`config.mk`:
```
export PLATFORM = asap7
export DESIGN_NAME = mem_arbiter
export DESIGN_NICKNAME = d
export VERILOG_FILES = /design/src/rtl/mem_arbiter.sv
export SDC_FILE = /design/constraint.sdc
export NUM_CORES = 1
export LEC_CHECK = 0
export ABC_CLOCK_PERIOD_IN_PS = 336
export CAP_MARGIN = 40
export CORE_AREA = 0.5 0.5 9.3 9.5
export CORNER = BC
export CTS_CLUSTER_DIAMETER = 10
export DETAILED_ROUTE_END_ITERATION = 7
export DIE_AREA = 0 0 9.8 10
export DONT_BUFFER_PORTS = 1
export GPL_ROUTABILITY_DRIVEN = 1
export GPL_TIMING_DRIVEN = 0
export MAX_ROUTING_LAYER = M5
export RECOVER_POWER = 25
export REMOVE_ABC_BUFFERS = 1
export SLEW_MARGIN = 40
export SYNTH_ARGS = -nofsm -noshare
export SYNTH_HDL_FRONTEND = slang
export SYNTH_SLANG_ARGS = --single-unit
```
`constraint.sdc`:
```
# times in ps, capacitances in fF
create_clock -name clk_i -period 336 [get_ports clk_i]
set_input_delay 50.4 -clock clk_i [delete_from_list [all_inputs] [get_ports clk_i]]
set_output_delay 50.4 -clock clk_i [all_outputs]
set_load 0.5 [all_outputs]
```
`src/rtl/mem_arbiter.sv`:
```
// Shares one single-port memory between fetch (IF) and load/store (D) requesters.
// D has priority with bounded IF starvation; an in-order tag FIFO routes read responses.
module mem_arbiter #(
  parameter int AWIDTH          = 32,
  parameter int DWIDTH          = 32,
  parameter int MAX_OUTSTANDING = 4,
  parameter int MAX_STREAK      = 3
) (
  input  logic                                 clk_i,
  input  logic                                 rst_ni,
  input  logic                                 if_req_i,
  input  logic [AWIDTH-1:0]                    if_addr_i,
  output logic                                 if_gnt_o,
  output logic                                 if_rvalid_o,
  output logic [DWIDTH-1:0]                    if_rdata_o,
  input  logic                                 d_req_i,
  input  logic                                 d_we_i,
  input  logic [AWIDTH-1:0]                    d_addr_i,
  input  logic [DWIDTH-1:0]                    d_wdata_i,
  input  logic [DWIDTH/8-1:0]                  d_be_i,
  output logic                                 d_gnt_o,
  output logic                                 d_rvalid_o,
  output logic [DWIDTH-1:0]                    d_rdata_o,
  output logic                                 mem_req_o,
  output logic                                 mem_we_o,
  output logic [AWIDTH-1:0]                    mem_addr_o,
  output logic [DWIDTH-1:0]                    mem_wdata_o,
  output logic [DWIDTH/8-1:0]                  mem_be_o,
  input  logic                                 mem_ready_i,
  input  logic                                 mem_rvalid_i,
  input  logic [DWIDTH-1:0]                    mem_rdata_i,
  output logic [$clog2(MAX_OUTSTANDING+1)-1:0] outstanding_o,
  output logic                                 err_o
);

  localparam int CW = $clog2(MAX_OUTSTANDING + 1);
  localparam int PW = (MAX_OUTSTANDING > 1) ? $clog2(MAX_OUTSTANDING) : 1;
  localparam int SW = $clog2(MAX_STREAK + 1);
  localparam logic TAG_IF = 1'b0;
  localparam logic TAG_D  = 1'b1;

  logic [MAX_OUTSTANDING-1:0] tag_q;
  logic [PW-1:0]              wr_ptr_q, rd_ptr_q;
  logic [CW-1:0]              count_q;
  logic [SW-1:0]              streak_q;
  logic                       err_q;

  logic full, empty, pop, push, read_ok;
  logic if_elig, d_elig, prefer_if, sel_if, sel_d, any_sel, head_tag;

  assign full     = (count_q == CW'(MAX_OUTSTANDING));
  assign empty    = (count_q == '0);
  assign pop      = mem_rvalid_i && !empty;
  // A pop in the same cycle frees a slot, so a full FIFO can still take a read.
  assign read_ok  = !full || pop;
  assign if_elig  = if_req_i && read_ok;
  assign d_elig   = d_req_i && (d_we_i || read_ok);
  assign prefer_if = if_req_i && (!d_req_i || (streak_q == SW'(MAX_STREAK)));

  always_comb begin
    sel_if = 1'b0;
    sel_d  = 1'b0;
    if (prefer_if) begin
      if (if_elig)     sel_if = 1'b1;
      else if (d_elig) sel_d  = 1'b1;
    end else begin
      if (d_elig)       sel_d  = 1'b1;
      else if (if_elig) sel_if = 1'b1;
    end
  end

  // Handshake outputs are held low while reset is asserted.
  assign any_sel     = (sel_if || sel_d) && rst_ni;
  assign mem_req_o   = any_sel;
  assign mem_we_o    = sel_d && d_we_i;
  assign mem_addr_o  = sel_d ? d_addr_i : if_addr_i;
  assign mem_wdata_o = sel_d ? d_wdata_i : '0;
  assign mem_be_o    = sel_d ? d_be_i : '1;
  assign if_gnt_o    = any_sel && sel_if && mem_ready_i;
  assign d_gnt_o     = any_sel && sel_d && mem_ready_i;
  assign push        = if_gnt_o || (d_gnt_o && !d_we_i);

  assign head_tag    = tag_q[rd_ptr_q];
  assign if_rvalid_o = pop && rst_ni && (head_tag == TAG_IF);
  assign d_rvalid_o  = pop && rst_ni && (head_tag == TAG_D);
  assign if_rdata_o  = mem_rdata_i;
  assign d_rdata_o   = mem_rdata_i;

  assign outstanding_o = count_q;
  assign err_o         = err_q;

  always_ff @(posedge clk_i or negedge rst_ni) begin
    if (!rst_ni) begin
      tag_q    <= '0;
      wr_ptr_q <= '0;
      rd_ptr_q <= '0;
      count_q  <= '0;
      streak_q <= '0;
      err_q    <= 1'b0;
    end else begin
      if (push) begin
        tag_q[wr_ptr_q] <= d_gnt_o ? TAG_D : TAG_IF;
        wr_ptr_q <= (wr_ptr_q == PW'(MAX_OUTSTANDING - 1)) ? '0 : wr_ptr_q + 1'b1;
      end
      if (pop)
        rd_ptr_q <= (rd_ptr_q == PW'(MAX_OUTSTANDING - 1)) ? '0 : rd_ptr_q + 1'b1;
      if (push && !pop)      count_q <= count_q + 1'b1;
      else if (pop && !push) count_q <= count_q - 1'b1;

      if (mem_rvalid_i && empty) err_q <= 1'b1;

      if (if_gnt_o || !if_req_i)
        streak_q <= '0;
      else if (d_gnt_o && streak_q != SW'(MAX_STREAK))
        streak_q <= streak_q + 1'b1;
    end
  end

endmodule

```
==> results of run 1 <==
cell usage after synthesis (all sizes together):
master | instances | area, sq um
AND2 | 66 | 5.77
AND3 | 5 | 0.437
AND4 | 1 | 0.102
AO21 | 36 | 3.15
AOI22 | 1 | 0.146
BUF | 78 | 5.90
DFFASRHQN | 14 | 5.31
INV | 15 | 0.656
NAND2 | 7 | 0.612
NOR2 | 8 | 0.700
NOR3 | 2 | 0.321
OA21 | 4 | 0.408
OA211 | 7 | 0.816
OAI21 | 4 | 0.467
OR2 | 7 | 0.612
OR3 | 3 | 0.277
OR4 | 3 | 0.306
OR5 | 3 | 0.350
TIEHI | 1 | 0.0437
XNOR2 | 7 | 1.12
worst paths after layout:
check                      slack (ps)                           end                    startpoint  depth (start not counted)
setup / recovery                    7                mem_addr_o[27]  outstanding_o[1]$_DFFE_PN0P_                          5
hold / removal                     18             err_o$_DFFE_PN0P_                  mem_rvalid_i                          1
setup reg to reg                   94       streak_q[0]$_DFFE_PN0P_  outstanding_o[1]$_DFFE_PN0P_                          5
hold reg to reg                    38          tag_q[1]$_DFFE_PN0P_          tag_q[1]$_DFFE_PN0P_                          1
max in group asynchronous         302          tag_q[0]$_DFFE_PN0P_                        rst_ni                          1
min in group asynchronous          20  outstanding_o[1]$_DFFE_PN0P_                        rst_ni                          1
cells in the final DEF, fill, tap and decap left out:
cell type,count
BUFx2,4
AND2x2,66
AND4x1,1
OA211x2,7
OR5x1,3
OR3x2,1
DFFASRHQNx1,14
INVx1,15
AND3x1,5
AO21x1,36
TIEHIx1,14
OR3x1,2
BUFx8,1
NOR3x2,1
NOR3x1,1
OR2x2,7
NAND2x1,7
OR4x1,3
OAI21x1,4
AOI22x1,1
NOR2x1,8
XNOR2x2,7
OA21x2,4
cells by family after synthesis:
logic type      share of synthesized area, %
other cells                            0.159
simple gates                            34.5
buf+inv                                 23.8
compound gates                          18.1
flops                                   19.3
xor+xnor                                4.08
final cells by class:
| cell class | count | area (sq um) |
|---|---|---|
| tie | 14 | 0.612 |
| sequential | 14 | 5.31 |
| clock buffer | 4 | 0.394 |
| timing repair buffer | 1 | 0.0729 |
| fill | 381 | 53.2 |
| tap | 66 | 1.92 |
| multi-input combinational | 164 | 15.7 |
| inverter | 15 | 0.656 |
layer usage:
metal / global-route usage [%] / vias to the layer above
M1: - / 673
M2: 19.0 / 925
M3: 12.0 / 327
M4: 17.8 / 220
M5: 5.76 / 0
M6: - / 0
M7: - / -
through the flow:
stage	TNS (ps)	hold slack [ps]
6_report	0	18.2
5_1_grt	-20.8	16.6
4_1_cts	0	17.6
3_5_place_dp	0	33.9
3_3_place_gp	-38.8	34.0
2_1_floorplan	0	33.5
worst max-delay path, delay by kind of cell (launching register included):
family	cells	cell delay, ps
and+or+nand+nor	4	142
DFF	1	65
AOI/OAI and AO/OA	1	16
registers in the layout, indices dropped and copies added, names as in the netlist:
register and count:
err_o 1, tag_q 4, streak_q 2, rd_ptr_q 2
wr_ptr_q 2, outstanding_o 3
report_power, final:
part / leakage, nW / total (mW) / internal (mW) / switching [mW]
Combinational: 13.1 / 0.158 / 0.0941 / 0.0637
Clock: 0.283 / 0.0463 / 0.0254 / 0.0210
Sequential: 1.61 / 0.128 / 0.0928 / 0.0349
Total: 15.0 / 0.332 / 0.212 / 0.120
repair_timing:
| item | CTS | global route |
|---|---|---|
| endpoints found under the setup margin | 0 | 9 |
| hold buffers | 1 | 0 |
| hold endpoints to repair | 14 | 0 |
==> metrics.md, run 1 <==
| Metric | Value |
|---|---|
| Setup crit end kind | `primary output` |
| Io pins | `~280` |
| Max IR drop VDD | `2.92 mV` |
| Max Cap Violations | `0` |
| H-tree Lvls | `1` |
| Worst endpoint data arrival time | `279 ps` |
| ANT cells | `0` |
| Hold Crit Class | `in2reg` |
| Routed WL per cell | `between 3 and 4 microns` |
| Drt via density | `about 7.7` |
| Cell row count | `33` |
| Die area | `98.0 sq um` |
| Post-layout nets | `around 350` |
| Cell count after synthesis | `about 270` |
| Mapped cell area | `between 20 and 30 sq um` |
| Global route overflow | `0` |
| Total power | `roughly 0.33 mW` |
| Slew headroom | `50.0%` |
| # setup viols final | `0` |
| Worst skew pair latency | `32 ps` |
| Least-Margin Pin Slew | `approximately 160 ps` |
| Placement Cell Area | `24.2 sq um` |
| Seq cells post-synth | `14` |
| M2 WL | `roughly 280 microns` |
| Core Util, Final | `approximately a third` |
| 1st-iter DRT viols | `53` |
| WP data required | `about 290 ps` |
| Area Overhead vs Synth | `-10.2%` |
| Clk pin slew, worst setup/hold paths | `between 15 and 20 ps` |
| Fin crit share | `98.0%` |
| # Post-CTS Setup Buffers | `0` |
| # port buffers | `0` |
| Final Hold Fails | `0` |
| Pre-CTS WS | `47.4 ps` |
| Share of cells above drive strength 1 | `a little under half` |
| Die height | `roughly 10 microns` |
| Crit Path Category | `reg2out` |
| Final wirelength | `919 microns` |
| Non-Filler Instances | `278` |
| CTS tree | `built` |
| Gr usage total | `approximately 14%` |
| Clock skew | `2.54 ps` |
| Post-cts sizing count | `0` |
| Pin count of the biggest net entering global routing | `between 60 and 70` |
| Core area | `77.9 sq um` |
| Netlist cell types | `23` |
| Cell repeated most along the worst path | `AND2x2` |
| Tmin final | `about 330 ps` |
| CTS Buf Count | `3` |
| Routed Antenna Nets | `0` |
| CTS Sinks | `14` |
| Critical Path Source Type | `flop` |
| Routed wl M3 | `~240 microns` |
| Drt first pass iters | `2` |
| Vias in the first global route | `2014` |
| Cells after DPL | `between 200 and 300` |
| Top Layer Used | `M5` |
| Leak Pwr | `roughly 15 nW` |
| DRC errors left | `0` |
| Syn Area/Cell | `0.101 sq um` |
| Vias | `between 2k and 2.5k` |
| Max Clk Rate | `3.04 GHz` |
| Crit path largest cell delay | `roughly 65 ps` |
| Post-route cell area | `24.7 sq um` |
| P per Cell Area | `about 13000 nW/um^2` |
| Critical path peak fanout | `66` |
| Status | `completed` |
| Critical Path Slowest Stage Cell | `DFFASRHQNx1` |
| Die X | `9.80 microns` |
| Unrepaired setup endpoints after global routing | `yes` |
| Fin. max-slew vios | `0` |
| Initial Util | `roughly a third` |
| Clock tree buffer depth | `2` |
| First-pass GRT wire length | `1.23 mm` |
| Routed wl M4 | `a little under 300 microns` |
| DP HPWL | `around 780 microns` |
| Worst setup slack after layout | `between 6 and 7 ps` |
| Register area share after synthesis | `between 10% and 20%` |
| Synth warn | `1` |
| Cells along the critical path | `AND2x2 > AND3x1 > NOR3x2 > AND2x2 > AO21x1` |
| Routability Congestion | `roughly 0.61` |
| Clock root buffer | `BUFx2` |
Power figures use the tool's default switching activity.
==> run 2, diff against run 1 <==
--- a/config.mk
+++ b/config.mk
@@ -5,7 +5,7 @@
 export SDC_FILE = /design/constraint.sdc
 export NUM_CORES = 1
 export LEC_CHECK = 0
-export ABC_CLOCK_PERIOD_IN_PS = 336
+export ABC_CLOCK_PERIOD_IN_PS = 396
 export CAP_MARGIN = 40
 export CORE_AREA = 0.5 0.5 9.3 9.5
 export CORNER = BC
==> constraint.sdc (replaced) <==
# times in ps, capacitances in fF
create_clock -name clk_i -period 396 [get_ports clk_i]
set_input_delay 59.4 -clock clk_i [delete_from_list [all_inputs] [get_ports clk_i]]
set_output_delay 59.4 -clock clk_i [all_outputs]
set_load 0.5 [all_outputs]
==> run 2 against run 1 <==
Hold slack worse by 10 ps. First-iteration DRC count up 7.5%. Combinational power down 16%. Sequential power down 16%. Via count down 0.61%. Worst setup slack better by 51 ps. Clock skew down 0.11 ps. Clock power down 15%. Sequential cell count unchanged. Global-route usage down 0.14 points. Count of clock-buffer cells in the layout unchanged. Routed wire length down 0.54%. Critical endpoint unchanged.
==> metrics.md, run 2 (synthesis results as in run 1) <==
| Metric | Value |
|---|---|
| Status | `completed` |
| Max IR drop VDD | `approximately 2.5 mV` |
| CTS Sinks | `14` |
| Top reg by flops | `tag_q` |
| Clock tree buffer depth | `2` |
| Worst endpoint data arrival time | `between 200 and 300 ps` |
| Post-cts sizing count | `0` |
| Slew headroom | `50.1%` |
| Post-route cell area | `24.6 sq um` |
| Vias | `2132` |
| Fin crit share | `between 80% and 90%` |
| Clock root buffer | `BUFx2` |
| Vias in the first global route | `around 2.0k` |
| Cell repeated most along the worst path | `AND2x2` |
| # port buffers | `0` |
| Leak Pwr | `approximately 15 nW` |
| Routability Congestion | `between 0.6 and 0.7` |
| Cells after DPL | `around 270` |
| Top delay family on crit path | `simple AND/OR/NAND/NOR gates` |
| Drt first pass iters | `2` |
| Setup TNS | `0 ps` |
| Initial Util | `between 30% and 40%` |
| Die height | `10 microns` |
| First-pass GRT wire length | `about 1.2 mm` |
| M2 WL | `269 microns` |
| CTS Buf Count | `3` |
| Setup crit end kind | `primary output` |
| Global route overflow | `0` |
| Final Hold Fails | `0` |
| Final wirelength | `just over 900 microns` |
| Routed Antenna Nets | `0` |
| Fin. max-slew vios | `0` |
| Placement Cell Area | `24.2 sq um` |
| R2R Setup Slk | `about 160 ps` |
| Die area | `98.0 sq um` |
| Cells along the critical path | `AND2x2 > AND3x1 > NOR3x2 > AND2x2 > AO21x1` |
| Commonest cells after routing, fill and taps aside | `66 x AND2x2, 36 x AO21x1, 15 x INVx1` |
| Area Overhead vs Synth | `-10.5%` |
| DRC errors left | `0` |
| Gr usage total | `between 10 and 15%` |
| P per Cell Area | `~11000 nW/um^2` |
| FF-to-FF path depth | `5` |
| Worst skew pair latency | `around 31 ps` |
| Routed wl M3 | `around 240 microns` |
| # setup viols final | `0` |
| Most common cell after layout, fill and taps aside | `AND2x2` |
| Max reg flops | `4` |
| Max Clk Rate | `slightly below 3 GHz` |
| Non-Filler Instances | `277` |
| Die X | `9.80 microns` |
| Io pins | `around 280` |
| Least-Margin Pin Slew | `between 150 and 200 ps` |
| Cell row count | `33` |
| R2R Path End | `streak_q[0]$_DFFE_PN0P_` |
| Drt via density | `approximately 7.7` |
| DP HPWL | `just under 800 microns` |
| Critical Path Slowest Stage Cell | `DFFASRHQNx1` |
| Clk pin slew, worst setup/hold paths | `between 15 and 20 ps` |
| Share of cells above drive strength 1 | `46.0%` |
| Worst setup slack after layout | `57.6 ps` |
| Hold Crit Class | `in2async` |
| WP data required | `337 ps` |
| CTS tree | `built` |
| H-tree Lvls | `1` |
| # Post-CTS Setup Buffers | `0` |
| Clock skew | `between 2 and 2.5 ps` |
| Unrepaired setup endpoints after global routing | `no` |
| Critical Path Source Type | `flop` |
| ANT cells | `0` |
| 1st-iter DRT viols | `57` |
| Post-CTS Hold Buffers | `0` |
| Pin count of the biggest net entering global routing | `67` |
| Pre-CTS WS | `roughly 98 ps` |
| CP bufs+invs | `0` |
| Tmin final | `about 340 ps` |
| Routed WL per cell | `between 3 and 4 microns` |
| Routed wl M4 | `a little under 300 microns` |
| Core area | `between 70 and 80 sq um` |
| Worst reg2reg startpoint | `outstanding_o[1]$_DFFE_PN0P_` |
| Crit Path Category | `reg2out` |
| Crit path largest cell delay | `around 65 ps` |
| Post-layout nets | `approximately 350` |
| Max Cap Violations | `0` |
| Critical path peak fanout | `66` |
-- run 2: cell types whose count changed in the layout (fill, tap and decap cells not counted) --
cell / before / now
BUFx2: 4 / 3
-- run 2: metal layers --
| layer | vias to the layer above | part of all wire (%) | global-route usage [%] |
|---|---|---|---|
| M7 | - | 0 | - |
| M6 | 0 | 0 | - |
| M5 | 0 | 12 | 5.76 |
| M4 | 232 | 32 | 17.8 |
| M3 | 325 | 26 | 11.8 |
| M2 | 904 | 29 | 18.6 |
| M1 | 671 | - | - |
-- run 2: area by class of cell --
cell class	instances	area (sq um)
clock buffer	4	0.394
fill	381	53.3
inverter	15	0.656
multi-input combinational	164	15.7
sequential	14	5.31
tap	66	1.92
tie	14	0.612
-- run 2: power breakdown --
part / internal (mW) / switching [mW] / leakage [nW]
Sequential: 0.0788 / 0.0296 / 1.61
Clock: 0.0215 / 0.0177 / 0.283
Combinational: 0.0796 / 0.0531 / 13.0
-- run 2: how the worst max path moves through the flow --
stage,start,to,slack (ps),cells past startpoint
after floorplan,outstanding_o[1]$_DFFE_PN0P_,mem_addr_o[0],77,5
after global placement,outstanding_o[1]$_DFFE_PN0P_,mem_addr_o[27],46,5
after detailed placement,outstanding_o[1]$_DFFE_PN0P_,mem_addr_o[27],98,5
after CTS,outstanding_o[1]$_DFFE_PN0P_,mem_addr_o[27],60,5
after global routing,outstanding_o[1]$_DFFE_PN0P_,mem_addr_o[27],47,5
final,outstanding_o[1]$_DFFE_PN0P_,mem_addr_o[27],58,5
-- run 2: metrics by stage --
step           hold WS (ps)  util, %  power [mW]
5_1_grt                6.30     31.6       0.291
3_5_place_dp           38.3     31.1       0.243
2_1_floorplan          36.9        -       0.230
6_report               7.83     31.6       0.280
3_3_place_gp           38.2     30.9       0.244
4_1_cts                6.31     31.6       0.282
==> run 3, diff against run 2 <==
--- a/config.mk
+++ b/config.mk
@@ -5,7 +5,7 @@
 export SDC_FILE = /design/constraint.sdc
 export NUM_CORES = 1
 export LEC_CHECK = 0
-export ABC_CLOCK_PERIOD_IN_PS = 396
+export ABC_CLOCK_PERIOD_IN_PS = 410
 export CAP_MARGIN = 40
 export CORE_AREA = 0.5 0.5 9.3 9.5
 export CORNER = BC
@@ -15,7 +15,6 @@
 export DONT_BUFFER_PORTS = 1
 export GPL_ROUTABILITY_DRIVEN = 1
 export GPL_TIMING_DRIVEN = 0
-export MAX_ROUTING_LAYER = M5
 export RECOVER_POWER = 25
 export REMOVE_ABC_BUFFERS = 1
 export SLEW_MARGIN = 40
==> constraint.sdc (replaced) <==
# times in ps, capacitances in fF
create_clock -name clk_i -period 410 [get_ports clk_i]
set_input_delay 61.5 -clock clk_i [delete_from_list [all_inputs] [get_ports clk_i]]
set_output_delay 61.5 -clock clk_i [all_outputs]
set_load 0.5 [all_outputs]
==> run 3 against run 2 <==
Cell count unchanged. Core utilization unchanged. Sequential power is essentially flat. Count of clock-buffer cells in the layout is the same. Critical endpoint unchanged. Clock power decreased by 3%. Die area unchanged. Non-clock buffer count stayed put. Sequential share of layout area unchanged. Register-to-register slack improved by 15 ps. Routed wire length shrank 1.1%. Combinational power shrank 4%.
==> metrics.md, run 3 (synthesis results as in run 1) <==
| Metric | Value |
|---|---|
| Status | `completed` |
| Die area | `between 90 and 100 sq um` |
| Pin count of the biggest net entering global routing | `67` |
| Hold Crit Class | `in2async` |
| Fin. max-slew vios | `0` |
| DP HPWL | `779 microns` |
| Die height | `~10 microns` |
| Initial Util | `between 30% and 40%` |
| Total power | `about 0.27 mW` |
| Cells along the critical path | `AND2x2 > AND3x1 > NOR3x2 > AND2x2 > AO21x1` |
| Max IR drop VDD | `2.38 mV` |
| Setup TNS | `0 ps` |
| Non-Filler Instances | `around 280` |
| Commonest cells after routing, fill and taps aside | `66 x AND2x2, 36 x AO21x1, 15 x INVx1` |
| Tmin final | `around 340 ps` |
| Critical Path Slowest Stage Cell | `DFFASRHQNx1` |
| Routability Congestion | `between 0.5 and 0.6` |
| Die X | `approximately 9.8 microns` |
| Routed Antenna Nets | `0` |
| Global route overflow | `0` |
| Post-cts sizing count | `0` |
| Most common cell after layout, fill and taps aside | `AND2x2` |
| # port buffers | `0` |
| Area Overhead vs Synth | `-10.5%` |
| Drt via density | `between 7 and 8` |
| Crit path launch | `outstanding_o[1]$_DFFE_PN0P_` |
| Top reg by flops | `tag_q` |
| Clock root buffer | `BUFx2` |
| ANT cells | `0` |
| Crit path largest cell delay | `about 65 ps` |
| Io pins | `281` |
| DRC errors left | `0` |
| 1st-iter DRT viols | `41` |
| Unrepaired setup endpoints after global routing | `no` |
| Post-CTS Hold Buffers | `0` |
| Critical Path Source Type | `flop` |
| Final Hold Fails | `0` |
| H-tree Lvls | `1` |
| Worst reg2reg startpoint | `outstanding_o[1]$_DFFE_PN0P_` |
| Critical path peak fanout | `66` |
| Drt first pass iters | `2` |
| # setup viols final | `0` |
| Max Cap Violations | `0` |
| Core Util, Final | `around a third` |
| Fin crit share | `~83%` |
| Top delay family on crit path | `simple AND/OR/NAND/NOR gates` |
| CTS tree | `built` |
| Setup crit end kind | `primary output` |
| Max reg flops | `4` |
| Share of cells above drive strength 1 | `46.0%` |
| Clk pin slew, worst setup/hold paths | `~20 ps` |
| CTS Sinks | `14` |
| Routed WL per cell | `between 3 and 4 microns` |
| WP data required | `349 ps` |
| Final wirelength | `904 microns` |
| Fill cells | `roughly 380` |
| CTS Buf Count | `3` |
| Worst skew pair latency | `roughly 32 ps` |
| Cell repeated most along the worst path | `AND2x2` |
| Core area | `77.9 sq um` |
| Clock skew | `2.42 ps` |
| Least-Margin Pin Slew | `160 ps` |
| Worst endpoint data arrival time | `between 200 and 300 ps` |
| # Post-CTS Setup Buffers | `0` |
| Cells after DPL | `273` |
| Clock tree buffer depth | `2` |
| Post-layout nets | `351` |
| First-pass GRT wire length | `1.20 mm` |
| Leak Pwr | `14.9 nW` |
| Final hold slack | `approximately 9.9 ps` |
| Gr usage total | `about 10%` |
| Vias | `around 2.1k` |
| Cell row count | `33` |
| Slew headroom | `between 40% and 50%` |
| CP bufs+invs | `0` |
| Crit Path Category | `reg2out` |
| P per Cell Area | `about 11000 nW/um^2` |
| Max Clk Rate | `around 2.9 GHz` |
| Vias in the first global route | `between 1.5k and 2k` |
run 3: cell counts in the layout (fill, tap and decap cells not counted):
Identical to the previous run, type by type.
run 3: where the power goes:
group	internal, mW	switching, mW	total, mW
Combinational	0.0769	0.0513	0.128
Clock	0.0208	0.0171	0.0379
Sequential	0.0761	0.0286	0.105
run 3: path summary, 6_finish.rpt:
kind / end / slack (ps) / cells after the start
min reg2reg: tag_q[1]$_DFFE_PN0P_ / 38 / 1
max reg2reg: streak_q[0]$_DFFE_PN0P_ / 170 / 5
max: mem_addr_o[27] / 70 / 5
max in group asynchronous: tag_q[0]$_DFFE_PN0P_ / 388 / 0
min: outstanding_o[1]$_DFFE_PN0P_ / 10 / 0
min in group clk_i: err_o$_DFFE_PN0P_ / 30 / 1
run 3: final cells by class:
| type | instances | area [sq um] | share of cell area (%) |
|---|---|---|---|
| clock buffer | 4 | 0.394 | 1.60 |
| inverter | 15 | 0.656 | 2.66 |
| multi-input combinational | 164 | 15.7 | 63.9 |
| sequential | 14 | 5.31 | 21.6 |
| tap | 66 | 1.92 | 7.82 |
| tie | 14 | 0.612 | 2.49 |
run 3: through the flow:
| step | cell area, sq um | worst slack, ps |
|---|---|---|
| 2_1_floorplan | 22.2 | 88.5 |
| 3_3_place_gp | 24.1 | 57.9 |
| 3_5_place_dp | 24.2 | 110 |
| 4_1_cts | 24.6 | 72.1 |
| 5_1_grt | 24.6 | 59.2 |
| 6_report | 24.6 | 69.6 |
run 3: layer usage:
metal  wire [microns]  global-route usage [%]  vias up
M2                242                    16.9      869
M1                  -                       -      671
M6                 49                    5.91        6
M3                229                    11.7      284
M4                273                    16.2      190
M5                108                    5.02       46
M7                  0                       0        -
